==> src/rtl/rpn_operand_stack_pkg.sv <==
// Shared opcodes, error codes and FSM states
// for the RPN operand stack.
package rpn_pkg;

  localparam logic [2:0] OP_NOP    = 3'b000;
  localparam logic [2:0] OP_PUSH   = 3'b001;
  localparam logic [2:0] OP_POP    = 3'b010;
  localparam logic [2:0] OP_REDUCE = 3'b011;
  localparam logic [2:0] OP_SWAP   = 3'b100;

  localparam logic [1:0] ERR_NONE = 2'b00;
  localparam logic [1:0] ERR_OVF  = 2'b01;
  localparam logic [1:0] ERR_UNF  = 2'b10;
  localparam logic [1:0] ERR_ILL  = 2'b11;

  typedef enum logic {
    ST_RUN = 1'b0,
    ST_ERR = 1'b1
  } state_t;

endpackage

==> src/rtl/rpn_operand_stack_if.sv <==
// Command handshake between the keypad/ALU
// sequencer (master) and the stack (slave).
interface rpn_cmd_if #(
  parameter int W = 16
);

  logic         cmd_valid;
  logic         cmd_ready;
  logic [2:0]   cmd_op;
  logic [W-1:0] cmd_data;

  modport master (
    output cmd_valid,
    output cmd_op,
    output cmd_data,
    input  cmd_ready
  );

  modport slave (
    input  cmd_valid,
    input  cmd_op,
    input  cmd_data,
    output cmd_ready
  );

endinterface

==> src/rtl/rpn_stack_mem.sv <==
// DEPTH x W operand registers, one-hot writes,
// two one-hot AND-OR read ports. Macro: RPN_STACK_SWAP_EN.
module rpn_stack_mem #(
  parameter int W     = 16,
  parameter int DEPTH = 8
) (
  input  logic             clk,
  input  logic [DEPTH-1:0] we_a,
  input  logic [W-1:0]     wd_a,
`ifdef RPN_STACK_SWAP_EN
  input  logic [DEPTH-1:0] we_b,
  input  logic [W-1:0]     wd_b,
`endif
  input  logic [DEPTH-1:0] rsel_a,
  input  logic [DEPTH-1:0] rsel_b,
  output logic [W-1:0]     rd_a,
  output logic [W-1:0]     rd_b
);

  logic [W-1:0] mem [DEPTH];

  // Load each entry on its one-hot enable; contents are not reset
  always_ff @(posedge clk) begin
    for (int i = 0; i < DEPTH; i++) begin
      if (we_a[i]) begin
        mem[i] <= wd_a;
      end
`ifdef RPN_STACK_SWAP_EN
      else if (we_b[i]) begin
        mem[i] <= wd_b;
      end
`endif
    end
  end

  // An all-zero select reads as 0, which masks tos/nos by depth
  always_comb begin
    rd_a = '0;
    rd_b = '0;
    for (int i = 0; i < DEPTH; i++) begin
      rd_a = rd_a | ({W{rsel_a[i]}} & mem[i]);
      rd_b = rd_b | ({W{rsel_b[i]}} & mem[i]);
    end
  end

endmodule

==> src/rtl/rpn_operand_stack.sv <==
// RPN operand stack controller: FSM, depth count, checks.
// Macro RPN_STACK_SWAP_EN enables op 100 SWAP.
module rpn_operand_stack
  import rpn_pkg::*;
#(
  parameter  int W     = 16,
  parameter  int DEPTH = 8,
  localparam int AW    = $clog2(DEPTH + 1)
) (
  input  logic          clk,
  input  logic          rst_n,
  rpn_cmd_if.slave      cmd,
  output logic [W-1:0]  tos,
  output logic [W-1:0]  nos,
  output logic [AW-1:0] depth,
  output logic          empty,
  output logic          full,
  output logic          err,
  output logic [1:0]    err_code,
  input  logic          err_clr
);

  state_t state, nxt_state;
  logic [AW-1:0] nxt_depth;
  logic [1:0]    nxt_code;

  logic acc;
  logic is_nop, is_push, is_pop, is_red;
`ifdef RPN_STACK_SWAP_EN
  logic is_swap;
  logic [DEPTH-1:0] we_b;
  logic [W-1:0]     wd_b;
`endif

  logic [DEPTH-1:0] sel_free;
  logic [DEPTH-1:0] sel_top;
  logic [DEPTH-1:0] sel_nxt;
  logic [DEPTH-1:0] we_a;
  logic [W-1:0]     wd_a;

  assign cmd.cmd_ready = (state == ST_RUN);
  // Writes are suppressed while reset is held so nothing lands mid-reset
  assign acc = cmd.cmd_valid & cmd.cmd_ready & rst_n;

  assign is_nop  = (cmd.cmd_op == OP_NOP);
  assign is_push = (cmd.cmd_op == OP_PUSH);
  assign is_pop  = (cmd.cmd_op == OP_POP);
  assign is_red  = (cmd.cmd_op == OP_REDUCE);
`ifdef RPN_STACK_SWAP_EN
  assign is_swap = (cmd.cmd_op == OP_SWAP);
`endif

  assign empty = (depth == '0);
  assign full  = (depth == AW'(DEPTH));
  assign err   = (state == ST_ERR);

  // One-hot decodes of entries depth, depth-1, depth-2
  always_comb begin
    sel_free = '0;
    sel_top  = '0;
    sel_nxt  = '0;
    for (int i = 0; i < DEPTH; i++) begin
      sel_free[i] = (int'(depth) == i);
      sel_top[i]  = (int'(depth) == i + 1);
      sel_nxt[i]  = (int'(depth) == i + 2);
    end
  end

  // Next-state, depth update, error capture and write enables
  always_comb begin
    nxt_state = state;
    nxt_depth = depth;
    nxt_code  = err_code;
    we_a      = '0;
    wd_a      = cmd.cmd_data;
`ifdef RPN_STACK_SWAP_EN
    we_b      = '0;
    wd_b      = tos;
`endif
    unique case (state)
      ST_RUN: begin
        if (acc) begin
          unique case (1'b1)
            is_nop: begin
            end
            is_push: begin
              if (full) begin
                nxt_state = ST_ERR;
                nxt_code  = ERR_OVF;
              end else begin
                we_a      = sel_free;
                nxt_depth = depth + AW'(1);
              end
            end
            is_pop: begin
              if (empty) begin
                nxt_state = ST_ERR;
                nxt_code  = ERR_UNF;
              end else begin
                nxt_depth = depth - AW'(1);
              end
            end
            is_red: begin
              if (depth < AW'(2)) begin
                nxt_state = ST_ERR;
                nxt_code  = ERR_UNF;
              end else begin
                we_a      = sel_nxt;
                nxt_depth = depth - AW'(1);
              end
            end
`ifdef RPN_STACK_SWAP_EN
            is_swap: begin
              if (depth < AW'(2)) begin
                nxt_state = ST_ERR;
                nxt_code  = ERR_UNF;
              end else begin
                we_a = sel_top;
                wd_a = nos;
                we_b = sel_nxt;
              end
            end
`endif
            default: begin
              nxt_state = ST_ERR;
              nxt_code  = ERR_ILL;
            end
          endcase
        end
      end
      ST_ERR: begin
        if (err_clr) begin
          nxt_state = ST_RUN;
          nxt_code  = ERR_NONE;
        end
      end
      default: begin
        nxt_state = ST_RUN;
      end
    endcase
  end

  // Control state register
  always_ff @(posedge clk or negedge rst_n) begin
    if (!rst_n) begin
      state    <= ST_RUN;
      depth    <= '0;
      err_code <= ERR_NONE;
    end else begin
      state    <= nxt_state;
      depth    <= nxt_depth;
      err_code <= nxt_code;
    end
  end

  rpn_stack_mem #(
    .W     (W),
    .DEPTH (DEPTH)
  ) u_mem (
    .clk    (clk),
    .we_a   (we_a),
    .wd_a   (wd_a),
`ifdef RPN_STACK_SWAP_EN
    .we_b   (we_b),
    .wd_b   (wd_b),
`endif
    .rsel_a (sel_top),
    .rsel_b (sel_nxt),
    .rd_a   (tos),
    .rd_b   (nos)
  );

endmodule

==> src/flat_wrapper.sv <==
// flat-port wrapper written by rule: the top's interface ports become plain ports
module rpn_operand_stack_flat import rpn_pkg::*;
#(
  parameter  int W     = 16,
  parameter  int DEPTH = 8,
  localparam int AW    = $clog2(DEPTH + 1)
)
  (clk, rst_n, tos, nos, depth, empty, full, err, err_code, err_clr, cmd_cmd_valid, cmd_cmd_op, cmd_cmd_data, cmd_cmd_ready);
  rpn_cmd_if #(.W(W)) cmd_i ();
  input  logic clk;
  input  logic rst_n;
  output logic [W-1:0] tos;
  output logic [W-1:0] nos;
  output logic [AW-1:0] depth;
  output logic empty;
  output logic full;
  output logic err;
  output logic [1:0] err_code;
  input  logic err_clr;
  input wire logic [$bits(cmd_i.cmd_valid)-1:0] cmd_cmd_valid;
  input wire logic [$bits(cmd_i.cmd_op)-1:0] cmd_cmd_op;
  input wire logic [$bits(cmd_i.cmd_data)-1:0] cmd_cmd_data;
  output wire logic [$bits(cmd_i.cmd_ready)-1:0] cmd_cmd_ready;
  assign cmd_i.cmd_valid = cmd_cmd_valid;
  assign cmd_i.cmd_op = cmd_cmd_op;
  assign cmd_i.cmd_data = cmd_cmd_data;
  assign cmd_cmd_ready = cmd_i.cmd_ready;
  rpn_operand_stack #(.W(W), .DEPTH(DEPTH)) u_core (.clk(clk), .rst_n(rst_n), .cmd(cmd_i), .tos(tos), .nos(nos), .depth(depth), .empty(empty), .full(full), .err(err), .err_code(err_code), .err_clr(err_clr));
endmodule
==> config.mk <==
export PLATFORM = asap7
export DESIGN_NAME = rpn_operand_stack_flat
export DESIGN_NICKNAME = d
export VERILOG_FILES = /design/src/rtl/rpn_operand_stack_pkg.sv /design/src/rtl/rpn_operand_stack_if.sv /design/src/rtl/rpn_stack_mem.sv /design/src/rtl/rpn_operand_stack.sv /design/src/flat_wrapper.sv
export SDC_FILE = /design/constraint.sdc
export NUM_CORES = 1
export LEC_CHECK = 0
export BUFFER_PORTS_ARGS = -buffer_cell BUFx4_ASAP7_75t_R
export CELL_PAD_IN_SITES_DETAIL_PLACEMENT = 1
export CELL_PAD_IN_SITES_GLOBAL_PLACEMENT = 1
export CORE_UTILIZATION = 40
export CORNER = WC
export DETAILED_ROUTE_END_ITERATION = 8
export PLACE_DENSITY = 0.66
export SKIP_CTS_REPAIR_TIMING = 1
export SYNTH_ARGS = -nofsm -noshare
export SYNTH_HDL_FRONTEND = slang
export SYNTH_SLANG_ARGS = --single-unit
==> constraint.sdc <==
# times in ps, capacitances in fF
create_clock -name clk -period 650 [get_ports clk]
set_input_delay 162.5 -clock clk [delete_from_list [all_inputs] [get_ports clk]]
set_output_delay 162.5 -clock clk [all_outputs]
set_load 0.5 [all_outputs]
# Word-level counts from Yosys, hierarchy flattened
# Memories as Yosys holds them, arrays and structs flattened.
# Index checks and enable logic that the tools add are counted.
[classes] n_mux=71 n_bitwise=34 n_lt_le_gt_ge=1 reduce_logical=13 n_eq_ne=22 addsub=2
[op_table] cell="16-bit bitwise AND" count=16
[op_table] cell="16-bit OR" count=14
[op_table] cell="16-bit two-way mux" count=7
[op_table] cell="16-bit OR reduction" count=7
[op_table] cell="8-bit two-way mux" count=8
[op_table] cell="1-bit two-way mux" count=32
[op_table] cell="4-bit equality test, second input constant" count=7
[op_table] cell="4-bit two-way mux" count=6
[op_table] cell="3-bit two-way mux" count=7
[op_table] cell="2-bit two-way mux" count=9
[op_table] cell="4-bit by 3-bit equality test with 1-bit output, second input constant" count=2
[op_table] cell="4-bit zero test" count=2
[op_table] cell="2-bit != test, second input constant" count=4
[op_table] cell="7-bit AND reduction" count=1
[op_table] cell="3-bit by 2-bit equality test with 1-bit output, second input constant" count=2
[op_table] cell="6-bit AND reduction" count=1
[op_table] cell="5-bit != test, second input constant" count=1
[op_table] cell="4-bit by 1-bit adder with 4-bit output, second input constant" count=1
[op_table] cell="4-bit by 2-bit equality test with 1-bit output, second input constant" count=1
[op_table] cell="4-bit by 2-bit less-than comparator with 1-bit output, second input constant" count=1
[op_table] cell="4-bit != test, second input constant" count=1
[op_table] cell="2-bit one-hot mux with 2 select lines" count=1
[op_table] cell="4-bit by 1-bit subtractor with 4-bit output, second input constant" count=1
[op_table] cell="3-bit by 1-bit equality test with 1-bit output, second input constant" count=1
[op_table] cell="other kinds (8)" count=10
[totals] mem_count=1 reg_bits=7 mem_bits_rw=128 in_bits=23 out_inout_bits=42
[memory_table] name="u_core.u_mem.mem" words=8 width=16 rd=8 rd_clocked_by_memory_dff=0 write_ports=1 line_no="rpn_stack_mem.sv:20" source="logic [W-1:0] mem [DEPTH];"

# Logic depth before layout (Yosys ltp)
# Gate-level depths: netlist (run 1).
[logic_depth] word_depth=18 ltp_mapped=8 mapped_depth_nobuf=7

# By module
# Synthesis (run 1) repeated with hierarchy kept, for this count alone.
[hier_totals] hier_cells=803 area_unflattened_um2=99.917
[by_module_without_submodules] module="rpn_stack_mem" seq_area_each_um2=37.325 instances=1 cells_each=712 area_per_inst_um2=88.996
[by_module_without_submodules] module="rpn_operand_stack" seq_area_each_um2=2.654 instances=1 cells_each=91 area_per_inst_um2=10.920

# Least setup slack after synthesis (run 1)
# No wires, ideal clock.
[synth_path] kind="register -> output" startpoint="register u_core.depth[1]" endpoint="output port tos[3]" stages_incl_launch_ff=8 setup_slack_ps=95.6 t_arrival_ps=391.9 required_time_ps=487.5 cell_sequence="DFFASRHQNx1 -> NAND2x1 -> OR3x1 -> BUFx3 -> BUFx6f -> BUFx6f -> OAI22x1 -> OR4x2"
[synth_via] elab_chain_cells=9 word_cells_on_any_way=23
[synth_lines] element="start: declaration" line_no="rpn_operand_stack.sv:15" source="output logic [AW-1:0] depth,"
[synth_lines] element="start signal: assignment" line_no="rpn_operand_stack.sv:151" source="depth <= nxt_depth;"
[synth_lines] element="4-bit by 2-bit equality test with 1-bit output / 4-bit by 3-bit equality test with 1-bit output (equally long branches)" line_no="rpn_operand_stack.sv:64" source="sel_top[i] = (int'(depth) == i + 1);"
[synth_lines] element="16-bit bitwise AND" line_no="rpn_stack_mem.sv:41" source="rd_a = rd_a | ({W{rsel_a[i]}} & mem[i]);"
[synth_lines] element="16-bit OR (6 in series)" line_no="rpn_stack_mem.sv:41"
[synth_lines] element="16-bit OR *" line_no="rpn_stack_mem.sv:41"
[synth_lines] element="end: declaration" line_no="flat_wrapper.sv:12" source="output logic [W-1:0] tos;"
# Every way passes the cells marked *; elsewhere a longest branch is shown, timed or not.

# Worst setup path in the final report (run 1)
[layout_path] startpoint="register u_core.depth[0]" endpoint="output port nos[2]"
[layout_via] elab_chain_cells=9 word_cells_on_any_way=23
[layout_lines] element="4-bit by 3-bit equality test with 1-bit output" line_no="rpn_operand_stack.sv:65" source="sel_nxt[i] = (int'(depth) == i + 2);"
[layout_lines] element="16-bit bitwise AND" line_no="rpn_stack_mem.sv:42" source="rd_b = rd_b | ({W{rsel_b[i]}} & mem[i]);"
[layout_lines] element="16-bit OR (6 in series)" line_no="rpn_stack_mem.sv:42"
[layout_lines] element="16-bit OR *" line_no="rpn_stack_mem.sv:42"
[layout_lines] element="end: declaration" line_no="flat_wrapper.sv:13" source="output logic [W-1:0] nos;"
# Marks and branches as above.

==> results of run 1 <==
-- through the flow --
step / TNS (ps) / instances / util (%)
floorplan: 0 / 706 / -
global placement: 0 / 873 / 44.1
detailed placement: 0 / 873 / 44.1
CTS: -3449 / 905 / 46.4
global route: -2316 / 973 / 49.4
finish: -1722 / 973 / 49.4
-- where the power goes --
group / internal (mW) / switching, mW / leakage, nW
Clock: 0.122 / 0.0860 / 111
Sequential: 0.231 / 0.0241 / 446
Combinational: 0.216 / 0.135 / 1450
-- cell type report --
type / count / area [µm²]
clock buffer: 21 / 4.52
sequential: 135 / 40.0
clock inverter: 11 / 1.21
tap: 116 / 3.38
tie: 7 / 0.306
multi-input combinational: 489 / 54.6
timing repair buffer: 181 / 18.5
fill: 1540 / 126
inverter: 13 / 0.773
-- how the worst max path moves through the flow --
| stage | depth (start not counted) | slack (ps) | end | start |
|---|---|---|---|---|
| finish | 8 | -69 | nos[2] | u_core.depth[0]$_DFFE_PN0P_ |
| floorplan | 7 | 96 | tos[3] | u_core.depth[1]$_DFFE_PN0P_ |
| global route | 8 | -86 | nos[11] | u_core.depth[2]$_DFFE_PN0P_ |
| CTS | 7 | -118 | nos[7] | u_core.depth[2]$_DFFE_PN0P_ |
| detailed placement | 6 | 18 | tos[9] | u_core.depth[1]$_DFFE_PN0P_ |
| global placement | 6 | 24 | tos[9] | u_core.depth[1]$_DFFE_PN0P_ |
-- flip-flops by register name, summed over array words and instances (netlist names) --
| register | count |
|---|---|
| u_core.depth | 4 |
| u_core.err | 1 |
| u_core.err_code | 2 |
| u_core.u_mem.mem | 128 |
-- routing by layer --
metal  vias up  GRT usage [%]  routed length [µm]
M1        2845              -                   -
M2        4455           23.1                1130
M3         420           18.6                1290
M4          53           3.08                 205
M5           0           2.17                  50
M6           0              0                   0
M7           -              0                   0
-- synthesized netlist by cell type (all sizes together) (7+ instances only) --
cell / n
INV: 13
OAI21: 9
OA22: 8
DFFHQN: 128
OA222: 7
NAND2: 137
DFFASRHQN: 7
AO21: 7
BUF: 63
OR4: 37
OR3: 13
AND3: 7
OAI22: 106
OA21: 128
-- worst max-delay path, cell delays in order, from the launching register on --
cell	delay (ps)
DFFASRHQNx1	100
BUFx6f	42
OR2x6	43
OR3x1	57
BUFx6f	40
OA22x2	40
OA211x2	54
NAND2x1	24
BUFx4f	27
-- kinds of logic after synthesis --
group,Yosys count,share of synthesized area [%]
adder cells (fa/ha/maj),1,0.200
flip-flops,135,39.1
AO/OA/AOI/OAI,273,33.0
other,1,0.0428
buffers and inverters,76,7.84
XOR/XNOR,6,0.970
AND/OR/NAND/NOR,208,18.9
==> metrics, run 1 <==
Setup WS post-layout=-69.1 ps; failing checks=negative setup slack; ANT cells=0; total power=around 820 µW; clock buffer depth=2; leading cell types in the layout, fill and taps excluded=NAND2x1 (134), OA21x2 (128), DFFHQNx1 (128); Main synth FF type=DFFHQNx1; Worst-path clk slew=around 24 ps; CTS Buf Count=17; Placement Cell Area=~110 µm²; critical path arrival=557 ps; antenna-violating nets left=0; I/O pin count=65; Ys Warns=1; RSZ-0062 raised after global routing=yes; power per cell area=approximately 6600 mW/mm²; Die Y=~18 µm; area delta synth->final=20.5%; Root Buffer Master=BUFx4; clock sink total=~140; Via density=around 8; Worst Path Class, Setup=flop to output pin; Site Rows=between 50 and 60; R2R Path Start=u_core.depth[0]$_DFFE_PN0P_; Synth area leaders=DFFHQNx1 (37%), OAI22x1 (15%), OA21x2 (13%), NAND2x1 (12%), OR4x1 (2.9%); Synth Register Bits=about 140; grt total ovfl=0; fmax=~1400 MHz; clock latency on the worst-skew pair=about 130 ps; Mapped Area=102 µm²; largest net degree at the start of global routing=33; Worst setup SP type=flop; DP Worst Slack=around 18 ps; final wirelength=~2.7 mm; sequential cell area fraction in the yosys report=39.1%; routability cong.=~0.57; Core Region=249 µm²; area leader, netlist=DFFHQNx1; largest fanout on the critical path=8; DP HPWL=1.74 mm; final net count=between 800 and 900; cells after synthesis=700; Register-to-Register Path Depth=7; HP Class=primary input to asynchronous set/reset pin; Leakage=slightly above 2000 nW; wire per inst=between 2 and 3 µm; # setup viols final=32; Worst-Margin Slew=roughly 260 ps; Mean Syn Cell Area=roughly 0.15 µm²; relative slew slack=19.4%; Req. time, crit path=488 ps; R2R Path End=u_core.u_mem.mem[1][56]$_DFFE_PP_; Hold Worst Slack=about 37 ps; CP endpoint kind=output pin; total track usage=9.61%; Final Slew Violations=0; fin crit share=111%; die area=324 µm²; via count=7,773; TritonRoute pass-1 iters=3; max-capacitance violation count=0; commonest non-fill, non-tap cell in the layout=NAND2x1; fraction of registers with async set/reset=under 10%; PortBufs=64; final hold vios=0; layout cell share with drive strength beyond 1=a little under half; Fin Clk Skew=between 8 and 9 ps; vias in the first global route=7,025; Die W=18.0 µm; IR drop worst, VDD=2.83 mV; DRC=0; design area=about 120 µm²; Yosys cell types=38; Starting DRT DRC Count=~210; CTS H-tree depth=4; Synth top area share=roughly 37%; global-route wire length before repair=between 3 and 4 mm; status=complete, but fails checks; R2R setup slack=roughly 130 ps; Initial Util=41.0%; minimum clock period=around 720 ps; CTS tree=done
(Power assumes the default switching activity.)
==> run 2, diff against run 1 <==
--- a/config.mk
+++ b/config.mk
@@ -5,13 +5,14 @@
 export SDC_FILE = /design/constraint.sdc
 export NUM_CORES = 1
 export LEC_CHECK = 0
+export ABC_AREA = 1
 export BUFFER_PORTS_ARGS = -buffer_cell BUFx4_ASAP7_75t_R
 export CELL_PAD_IN_SITES_DETAIL_PLACEMENT = 1
 export CELL_PAD_IN_SITES_GLOBAL_PLACEMENT = 1
 export CORE_UTILIZATION = 40
 export CORNER = WC
 export DETAILED_ROUTE_END_ITERATION = 8
-export PLACE_DENSITY = 0.66
+export PLACE_DENSITY = 0.68
 export SKIP_CTS_REPAIR_TIMING = 1
 export SYNTH_ARGS = -nofsm -noshare
 export SYNTH_HDL_FRONTEND = slang
==> metrics, run 2 <==
library cell with the highest instance count after synthesis=NAND2x1; Synth top area share=about a third; design area=131 µm²; Root Buffer Master=BUFx4; status=complete, but fails checks; Starting DRT DRC Count=around 140; ANT cells=0; area delta synth->final=19.5%; global-route wire length before repair=roughly 4 mm; failing checks=negative setup slack; Simple-Gate Fraction of Synth Area=31.0%; cells after synthesis=888; largest fanout on the critical path=9; sequential cell area fraction in the yosys report=36.4%; M2 wire length=1.18 mm; DRC=0; Final Slew Violations=0; clock sink total=135; grt total ovfl=0; fin crit share=110%; top flop regs=u_core.u_mem.mem: 128 flops, u_core.depth: 4 flops, u_core.err_code: 2 flops; wire per inst=about 2.4 µm; Worst setup SP type=flop; DP HPWL=~1.7 mm; PortBufs=between 60 and 70; final wirelength=2.72 mm; CP endpoint kind=output pin; Filler Cell Count=between 1,500 and 2,000; Die Y=~19 µm; # setup viols final=32; Die W=approximately 19 µm; Ys Warns=1; post-synthesis compound-gate area fraction=~23%; Fin Clk Skew=between 7 and 8 ps; max-capacitance violation count=0; post-synthesis adder-cell area fraction=less than 1%; Synth Register Bits=approximately 140; clock latency on the worst-skew pair=approximately 120 ps; CTS H-tree depth=4; Main synth FF type=DFFHQNx1; I/O pin count=65; HP Class=primary input to asynchronous set/reset pin; relative slew slack=a little under half; Placement Cell Area=119 µm²; critical path arrival=between 500 and 600 ps; Mean Syn Cell Area=approximately 0.12 µm²; Mapped Area=110 µm²; vias in the first global route=roughly 7,400; area leader, netlist=DFFHQNx1; Core Region=about 270 µm²; largest net degree at the start of global routing=33; M4 WL=roughly 120 µm; setup TNS=-1704 ps; DP Worst Slack=26.7 ps; largest family of logic cells by synthesized area=simple AND/OR/NAND/NOR gates; Synth area leaders=DFFHQNx1 (34%), NAND2x1 (12%), NOR2x1 (11%), AO21x1 (9.5%), AOI221x1 (4.8%); Site Rows=between 60 and 70; fmax=about 1400 MHz; TritonRoute pass-1 iters=3; die area=345 µm²; final hold vios=0; max layer used=M5; R2R setup slack=116 ps; Worst-path clk slew=24 ps; fraction of registers with async set/reset=under 10%; max FFs per register=approximately 130; Most flops, register=u_core.u_mem.mem; Worst Path Class, Setup=flop to output pin; Yosys cell types=36; Worst-Margin Slew=around 170 ps; routability cong.=roughly 0.54; Setup WS post-layout=-62.6 ps; xor/xnor share of the synthesized area=less than 1%; R2R Path Start=u_core.depth[3]$_DFFE_PN0P_; Hold Worst Slack=roughly 39 ps; Leakage=1780 nW; total track usage=~9.3%; RSZ-0062 raised after global routing=yes; commonest non-fill, non-tap cell in the layout=NAND2x1; IR drop worst, VDD=between 3 and 4 mV; minimum clock period=713 ps; Req. time, crit path=488 ps; leading cell types in the layout, fill and taps excluded=NAND2x1 (139), NOR2x1 (136), DFFHQNx1 (128); CTS Buf Count=17; Synth top cells by count=NAND2x1 (154), NOR2x1 (136), DFFHQNx1 (128), AO21x1 (119), INVx1 (98); final core utilization=between 40% and 50%; critical path startpoint=u_core.depth[3]$_DFFE_PN0P_; power per cell area=roughly 8300 mW/mm²; M3 routed WL=between 1 and 1.5 mm; clock buffer depth=2; via count=between 7,000 and 8,000; CTS tree=done; layout cell share with drive strength beyond 1=approximately 25%; Via density=just under 7; antenna-violating nets left=0; Initial Util=40.3%; final net count=a little over 1,000
-- run 2: changes by cell type after synthesis, moves of 26 or more --
cell / change
AO21x1: +119
INVx1: +92
OR4x1: -29
OAI22x1: -77
AOI221x1: +26
OA21x2: -128
NOR2x1: +134
-- run 2: stage by stage --
stage / instances / power [mW]
after floorplan: 894 / 0.670
after global placement: 1066 / 0.830
after detailed placement: 1066 / 0.831
after CTS: 1098 / 1.06
after global routing: 1136 / 1.13
final: 1136 / 1.09
-- run 2: cells by family (layout without fill, tap and decap cells) --
logic type / after synthesis / count (layout)
and+or+nand+nor: 372 / 372
AOI/OAI and AO/OA: 218 / 218
buffers and inverters: 157 / 277
DFF: 135 / 135
xor gates and xnor gates: 4 / 4
adders and majority gates: 1 / 1
other: 1 / 7
-- run 2: report_power, final --
part | switching [mW] | leakage (nW) | internal (mW) | total, mW
Clock | 0.0831 | 124 | 0.144 | 0.227
Sequential | 0.0467 | 444 | 0.295 | 0.343
Combinational | 0.238 | 1210 | 0.281 | 0.520
Total | 0.367 | 1780 | 0.721 | 1.09
-- run 2: final cells by class --
cell class	instances	area [µm²]	share of cell area, %
flip-flops and latches	135	40.0	30.5
repair buffers	131	14.3	10.9
inverters	112	5.64	4.30
clock buffers	27	5.63	4.29
clock inverters	5	0.467	0.356
repair inverters	2	0.131	0.100
multi-input cells	595	61.1	46.6
well taps	122	3.56	2.71
tie cells	7	0.306	0.234
-- run 2: routing by layer --
| metal | global-route usage (%) | vias up |
|---|---|---|
| M1 | - | 3117 |
| M2 | 22.2 | 4398 |
| M3 | 19.2 | 252 |
| M4 | 1.69 | 57 |
| M5 | 2.00 | 0 |
| M6 | 0 | 0 |
| M7 | 0 | - |
-- run 2: worst max-delay path: stages (launching register included) --
cell	delay (ps)
DFFASRHQNx1	103
BUFx6f	43
INVx5	15
NOR2x2	32
NAND2x2	33
BUFx6f	34
INVx8	14
BUFx12f	30
NAND2x1	16
AND4x1	46
NAND2x1	16
BUFx4	40
-- run 2: final timing paths --
kind	cells after the start	end
worst min-delay path	1	u_core.err$_DFF_PN0_
worst min register to register	1	u_core.err_code[1]$_DFFE_PN0P_
min in group clk	2	u_core.err$_DFF_PN0_
max in group asynchronous	1	u_core.depth[2]$_DFFE_PN0P_
worst max register to register	13	u_core.u_mem.mem[0][55]$_DFFE_PP_
worst max-delay path	11	nos[11]
==> run 3, diff against run 2 <==
--- a/config.mk
+++ b/config.mk
@@ -12,8 +12,10 @@
 export CORE_UTILIZATION = 40
 export CORNER = WC
 export DETAILED_ROUTE_END_ITERATION = 8
-export PLACE_DENSITY = 0.68
+export PLACE_DENSITY = 0.67
 export SKIP_CTS_REPAIR_TIMING = 1
 export SYNTH_ARGS = -nofsm -noshare
 export SYNTH_HDL_FRONTEND = slang
+export SYNTH_HIERARCHICAL = 1
+export SYNTH_MINIMUM_KEEP_SIZE = 0
 export SYNTH_SLANG_ARGS = --single-unit
==> metrics, run 3 <==
routability cong.=0.542; Ys Warns=34; Core Region=between 300 and 400 µm²; clock sink total=between 100 and 150; DRC=0; cells after synthesis=approximately 1,100; # setup viols final=32; Mapped Area=~130 µm²; global-route wire length before repair=roughly 4.2 mm; Reg area=40.0 µm²; DP Worst Slack=roughly 16 ps; Synth top area share=about 29%; Synth top cells by count=NAND2x1 (266), NOR2x1 (183), AO21x1 (137), DFFHQNx1 (128), INVx1 (108); final wirelength=~2.8 mm; fraction of registers with async set/reset=a little over 5%; Top Family by Delay on Critical Path=simple AND/OR/NAND/NOR gates; relative slew slack=approximately three fifths; Main synth FF type=DFFHQNx1; leading cell types in the layout, fill and taps excluded=NAND2x1 (236), NOR2x1 (182), AO21x1 (137); Fin Clk Skew=9.04 ps; RSZ-0062 raised after global routing=yes; Worst-path clk slew=approximately 26 ps; CP bufs+invs=4; Register-to-Register Path Depth=11; largest family of logic cells by synthesized area=simple AND/OR/NAND/NOR gates; final hold vios=0; Yosys cell types=29; Via density=about 6.3; sequential cell area fraction in the yosys report=between 30% and 40%; vias in the first global route=approximately 8,000; post-synthesis compound-gate area fraction=roughly 14%; Site Rows=66; Crit path largest cell delay=123 ps; Synth Register Bits=135; R2R Path Start=u_core/depth[2]$_DFFE_PN0P_; Synth area leaders=DFFHQNx1 (29%), NAND2x1 (18%), NOR2x1 (12%), AO21x1 (9.3%), NAND2x2 (8.0%); max FFs per register=~130; xor/xnor share of the synthesized area=0.521%; I/O pin count=between 60 and 70; Worst setup SP type=flop; failing checks=negative setup slack; die area=just under 400 µm²; Setup WS post-layout=-77.1 ps; Starting DRT DRC Count=slightly above 80; TritonRoute pass-1 iters=4; Most flops, register=u_core/u_mem/mem; CP endpoint kind=output pin; CP max-delay cell=DFFASRHQNx1; Worst-Margin Slew=123 ps; R2R setup slack=about 85 ps; Final Slew Violations=0; R2R Path End=u_core/u_mem/mem[0][37]$_DFFE_PP_; Worst Path Class, Setup=flop to output pin; Multi-input gate area=a little under 80 µm²; CTS Buf Count=17; clock buffer depth=2; top flop regs=u_core/u_mem/mem: 128 flops, u_core/depth: 4 flops, u_core/err_code: 2 flops; wire per inst=2.14 µm; minimum clock period=around 730 ps; final net count=~1,200; max-capacitance violation count=0; Root Buffer Master=BUFx4; Filler Cell Count=around 2,100; fin crit share=112%; critical path arrival=approximately 560 ps; ANT cells=0; fmax=1380 MHz; Simple-Gate Fraction of Synth Area=between 40 and 50%; commonest non-fill, non-tap cell in the layout=NAND2x1; CTS tree=done; library cell with the highest instance count after synthesis=NAND2x1; antenna-violating nets left=0; Mean Syn Cell Area=~0.12 µm²; worst-path cell chain=BUFx3 -> NAND2x2 -> INVx2 -> AND3x4 -> BUFx12f -> NAND2x1 -> NAND2x2 -> NOR2x2 -> NAND2x2 -> BUFx4; Initial Util=between 40% and 50%; Hold Worst Slack=36.3 ps; post-synthesis adder-cell area fraction=less than 1%; grt total ovfl=0; layout cell share with drive strength beyond 1=26.7%; HP Class=primary input to asynchronous set/reset pin; total track usage=8.61%; power per cell area=a little over 8000 mW/mm²; Die W=roughly 20 µm; area leader, netlist=DFFHQNx1; Worst path most repeated cell=NAND2x2; DP HPWL=1.98 mm; CTS H-tree depth=4; Req. time, crit path=about 490 ps; clock latency on the worst-skew pair=126 ps; IR drop worst, VDD=2.34 mV; largest net degree at the start of global routing=33; via count=between 8,000 and 9,000; PortBufs=64; status=complete, but fails checks; Leakage=around 2000 nW; largest fanout on the critical path=12; area delta synth->final=13.7%; Die Y=approximately 20 µm
-- run 3: cell count changes in the layout (fill, tap and decap cells not counted), moves of 24 or more --
cell / change
AND4x1: -26
AOI221x1: -26
NAND2x1: +97
NAND2x2: +80
NOR2x1: +46
OR2x2: -24
-- run 3: cell families (layout without fill, tap and decap cells) --
group | after synthesis | count (layout)
buffers and inverters | 176 | 269
XOR/XNOR | 4 | 4
AND/OR/NAND/NOR | 574 | 574
other | 1 | 7
adder cells (fa/ha/maj) | 1 | 1
AO/OA/AOI/OAI | 180 | 180
flip-flops | 135 | 135
-- run 3: layout make-up --
class / count / area share [%]
repair buffers: 119 / 9.39
clock buffers: 19 / 2.68
flip-flops and latches: 135 / 27.3
multi-input cells: 759 / 52.7
clock inverters: 13 / 1.36
tie cells: 7 / 0.209
inverters: 118 / 3.75
well taps: 132 / 2.63
-- run 3: power by group --
| group | switching (mW) | leakage, nW | internal (mW) | total (mW) |
|---|---|---|---|---|
| Combinational | 0.332 | 1410 | 0.342 | 0.675 |
| Clock | 0.0913 | 104 | 0.110 | 0.201 |
| Sequential | 0.0441 | 444 | 0.296 | 0.341 |
-- run 3: how the worst max path moves through the flow --
stage | from | end | slack (ps) | cells after the start
after global routing | u_core/depth[2]$_DFFE_PN0P_ | nos[3] | -96 | 10
after floorplan | u_core/depth[0]$_DFFE_PN0P_ | nos[8] | 88 | 10
final | u_core/depth[2]$_DFFE_PN0P_ | tos[7] | -77 | 10
after detailed placement | u_core/depth[3]$_DFFE_PN0P_ | nos[3] | 16 | 9
after global placement | u_core/depth[0]$_DFFE_PN0P_ | nos[2] | 15 | 9
after CTS | u_core/depth[0]$_DFFE_PN0P_ | nos[2] | -124 | 9
-- run 3: through the flow --
stage	power [mW]	util (%)	std cells	cell area, µm²	TNS [ps]
finish	1.22	45.9	1302	146	-2117
global route	1.26	45.9	1302	146	-2803
CTS	1.17	44.1	1280	140	-3808
detailed placement	0.969	42.2	1248	135	0
global placement	0.967	42.2	1248	135	0
floorplan	0.828	-	1077	129	0
-- run 3: routing by layer --
| layer | vias up | wire, µm | track usage [%] |
|---|---|---|---|
| M5 | 0 | 35 | 1.50 |
| M4 | 35 | 123 | 2.01 |
| M1 | 3433 | - | - |
| M2 | 4524 | 1260 | 20.7 |
| M3 | 241 | 1370 | 17.5 |
| M6 | 0 | 0 | 0 |
| M7 | - | 0 | 0 |
